--- src/rtl/glyph.sv ---
// Text-mode hex glyph renderer: maps the beam position on a 640x480 raster to
// the font row of its 8x8 cell and the pixel bit under the beam, one clock later.
module glyph #(
  parameter int H_ACTIVE = 640,
  parameter int V_ACTIVE = 480
) (
  input  logic       clk,
  input  logic       reset,
  input  logic [9:0] vertical,
  input  logic [9:0] horizontal,
  output logic       pix,
  output logic [7:0] bitmap
);

  // One 64-bit word per glyph, row 0 in the top byte.
  localparam logic [63:0] FONT [0:15] = '{
    64'h3C666E7666663C00,
    64'h1838181818187E00,
    64'h3C66060C30607E00,
    64'h3C66061C06663C00,
    64'h0C1C3C6C7E0C0C00,
    64'h7E607C0606663C00,
    64'h1C30607C66663C00,
    64'h7E060C1830303000,
    64'h3C66663C66663C00,
    64'h3C66663E060C3800,
    64'h183C66667E666600,
    64'h7C66667C66667C00,
    64'h3C66606060663C00,
    64'h786C6666666C7800,
    64'h7E60607C60607E00,
    64'h7E60607C60606000
  };

  logic [3:0]  code;
  logic [2:0]  row;
  logic [2:0]  col;
  logic [63:0] glyph_word;
  logic [7:0]  row_bits;
  logic        visible;

  // Only the low 4 bits of cx + cy matter, so the sum is formed on 4 bits.
  assign code       = horizontal[6:3] + vertical[6:3];
  assign row        = vertical[2:0];
  assign col        = horizontal[2:0];
  assign glyph_word = FONT[code];
  assign row_bits   = glyph_word[{~row, 3'b000} +: 8];
  assign visible    = (32'(horizontal) < H_ACTIVE) && (32'(vertical) < V_ACTIVE);

  always_ff @(posedge clk) begin
    if (reset) begin
      bitmap <= 8'h00;
      pix    <= 1'b0;
    end else if (!visible) begin
      bitmap <= 8'h00;
      pix    <= 1'b0;
    end else begin
      bitmap <= row_bits;
      pix    <= row_bits[~col];
    end
  end

endmodule

--- config.mk ---
export PLATFORM = asap7
export DESIGN_NAME = glyph
export DESIGN_NICKNAME = d
export VERILOG_FILES = /design/src/rtl/glyph.sv
export SDC_FILE = /design/constraint.sdc
export NUM_CORES = 1
export LEC_CHECK = 0
export BUFFER_PORTS_ARGS = -buffer_cell BUFx3_ASAP7_75t_R
export CORE_ASPECT_RATIO = 1.1
export CORE_UTILIZATION = 55
export CORNER = BC
export DETAILED_ROUTE_END_ITERATION = 7
export PLACE_DENSITY_LB_ADDON = 0.12
export SYNTH_ARGS = -nofsm -noshare
export SYNTH_HDL_FRONTEND = slang
export SYNTH_SLANG_ARGS = --single-unit
--- constraint.sdc ---
# times in ps, capacitances in fF
create_clock -name clk -period 560 [get_ports clk]
set_input_delay 112 -clock clk [delete_from_list [all_inputs] [get_ports clk]]
set_output_delay 112 -clock clk [all_outputs]
set_load 1 [all_outputs]
==> results.cfg <==
[timing]
period_share_pct = 87.2
slew_headroom_pct = 28.7
hold-worst-slack_ps = 108
worst_slew_pin_slew_ps = 228
fmax_ghz = 2.05
tns_ps = 0
rsz0062_at_grt = false
drv_slew = 0
setup_viol = 0
min_period_ps = 488
hold_viol = 0

[setup_path]
crit_top_cell = AND2x2
slowest_delay_ps = 150
start_kind = input port
crit_fanout = 13
cp.required_ps = 574
end_kind = flip-flop
cp_cell_sequence = BUFx3 -> AND2x2 -> FAx1 -> INVx1 -> AND2x2 -> AND2x2 -> OR3x1 -> OA211x2 -> OR3x1 -> AO31x2 -> OA211x2 -> AOI211x1
crit_slowest_cell = FAx1
worstPathArrival_ps = 502
crit_type = input port to flip-flop

[route]
remaining_drc_errors = 0
vias = 2059
wl_microns = 496
dr.first_iter.drc_count = 72
wl_per_cell_microns = 1.78
antenna_left = 0
dr.pass1.iters = 4
routed_via_density = 7.38

[cells_and_area]
final_core_util_pct = 64.7
drive_above_1_share_pct = 42.0
areaGrowthSynthToFinish_pct = 11.7
fin_area_sq_um = 25.8
stdcell_count = 279
antenna_cells = 0
nNetsFinal = 255

[yosys]
ys_seq_area_share_pct = 8.83
synth_common_cells = OA21x2, NAND2x1, AO21x1
synth_flop_cell = DFFHQNx1
synth.area.top_cells = OA21x2, DFFHQNx1, NAND2x1
yosys_register_bits = 7
syn_area_per_cell_sq_um = 0.107
async_flop_share_pct = 0
syn-cell-area_sq_um = 23.1
ys_types = 34
yosysWarningCount = 1
synth_top_cell_by_area = OA21x2
synth_most_common_cell = OA21x2
syn_inst = 216
synth_top_area_share_pct = 9.27

[place]
place_area_sq_um = 25.5
dpl.hpwl_microns = 395
dp_cells = 275
io_buffer_count = 28
place_congestion = 0.507

[floorplanning]
die_x_microns = 8.18
core_area_sq_um = 39.9
fp.dieH_microns = 8.80
io-pin-count = 31
dieArea_sq_um = 72.0
num_rows = 24
start_util_pct = 58.0

[clock_network]
cts_buffers = 3
cts_tree = built
clk_path_buf_depth = 2
ctsHoldBuffers = 0
numClockSinks = 7
cts-resized-gates = 0
cts_setup_buffers = 0
htreeDepth = 1
cts-root-buf = BUFx2
cts.clk_slew.worst_paths_ps = 11

[pwr]
power.leakage_nw = 16.4
clkPwrFrac_pct = 12.0
powerDensity_nw_per_um2 = 5320
p_sw_share_pct = 43.8
power_frac_comb_pct = 73.0
pwr-share-seq_pct = 15.1
p_int_mw = 0.0772
max-vdd-ir-drop_mv = 0.943
p_sw_mw = 0.0602

[hold_path]
hp-class = input port to flip-flop

[global_routing]
track_usage_pct = 8.72
grt_pass1_wl_microns = 843
grt_pass1_vias = 1882
grt_overflow = 0
grt_max_degree = 26

[run]
maxCapViolCount = 0

[status]
status = complete, no violations
-- sequential cells by signal, summed over array words and instances (netlist names) --
| signal | count |
|---|---|
| pix | 1 |
| bitmap | 6 |
-- critical path, delay by kind of cell --
kind	cells	cell delay, ps
adders and majority gates	1	150
and+or+nand+nor	5	116
AOI/OAI and AO/OA	4	74
buffers and inverters	2	47
-- per-stage QoR --
step	power [mW]	setup WS, ps
after floorplan	0.111	196
after global placement	0.120	60.0
after detailed placement	0.121	51.8
after CTS	0.137	78.1
after global routing	0.142	64.0
final	0.137	71.7
-- cells in the final DEF (no fill, tap or decap), drive strengths merged --
master  instances
AND2           16
AND3            9
AND4            5
AND5            1
AO21           17
AO22            3
AO221           4
AO31            1
AO32            2
AOI21           5
AOI211          2
AOI22           2
AOI221          1
BUF            32
DFFHQN          7
FA              1
INV            15
NAND2          20
NAND3           2
NOR2           10
NOR3            1
OA21           21
OA211          10
OA22            3
OA31            3
OR2             3
OR3            12
OR4            13
TIELO           2
XNOR2           5
XOR2            3
-- layout make-up --
cell class	instances	area (sq um)
Tie cell	2	0.0875
Clock buffer	4	0.292
Multi-Input combinational cell	175	18.9
Inverter	15	0.656
Tap cell	48	1.40
Timing Repair Buffer	28	2.45
Fill cell	226	14.1
Sequential cell	7	2.04
-- cells by family after synthesis --
| family | after synthesis | share of synthesized area (%) |
|---|---|---|
| AOI/OAI and AO/OA | 74 | 38.1 |
| xor gates and xnor gates | 8 | 5.74 |
| adders and majority gates | 1 | 0.883 |
| buffers and inverters | 33 | 9.27 |
| DFF | 7 | 8.83 |
| other | 1 | 0.189 |
| and+or+nand+nor | 92 | 37.0 |
-- layer usage --
metal / vias up / track usage, % / routed length [microns]
M4: 16 / 1.33 / 61
M6: 0 / 0 / 0
M5: 0 / 2.48 / 18
M7: - / 0 / 0
M3: 173 / 18.1 / 251
M1: 810 / - / -
M2: 1060 / 20.0 / 164
-- final timing paths --
path | slack [ps] | start | to | cells after the start
min | 108 | horizontal[2] | pix$_SDFF_PP0_ | 3
max | 72 | horizontal[3] | pix$_SDFF_PP0_ | 12
-- power groups by stage --
stage	clock (mW)	sequential [mW]	combinational (mW)
CTS	0.0164	0.0208	0.0995
floorplan	0	0.0213	0.0896
global route	0.0172	0.0208	0.104
detailed placement	0	0.0213	0.0993
finish	0.0164	0.0207	0.100
global placement	0	0.0213	0.0987
Note: power is estimated with default switching activity, not from simulation.
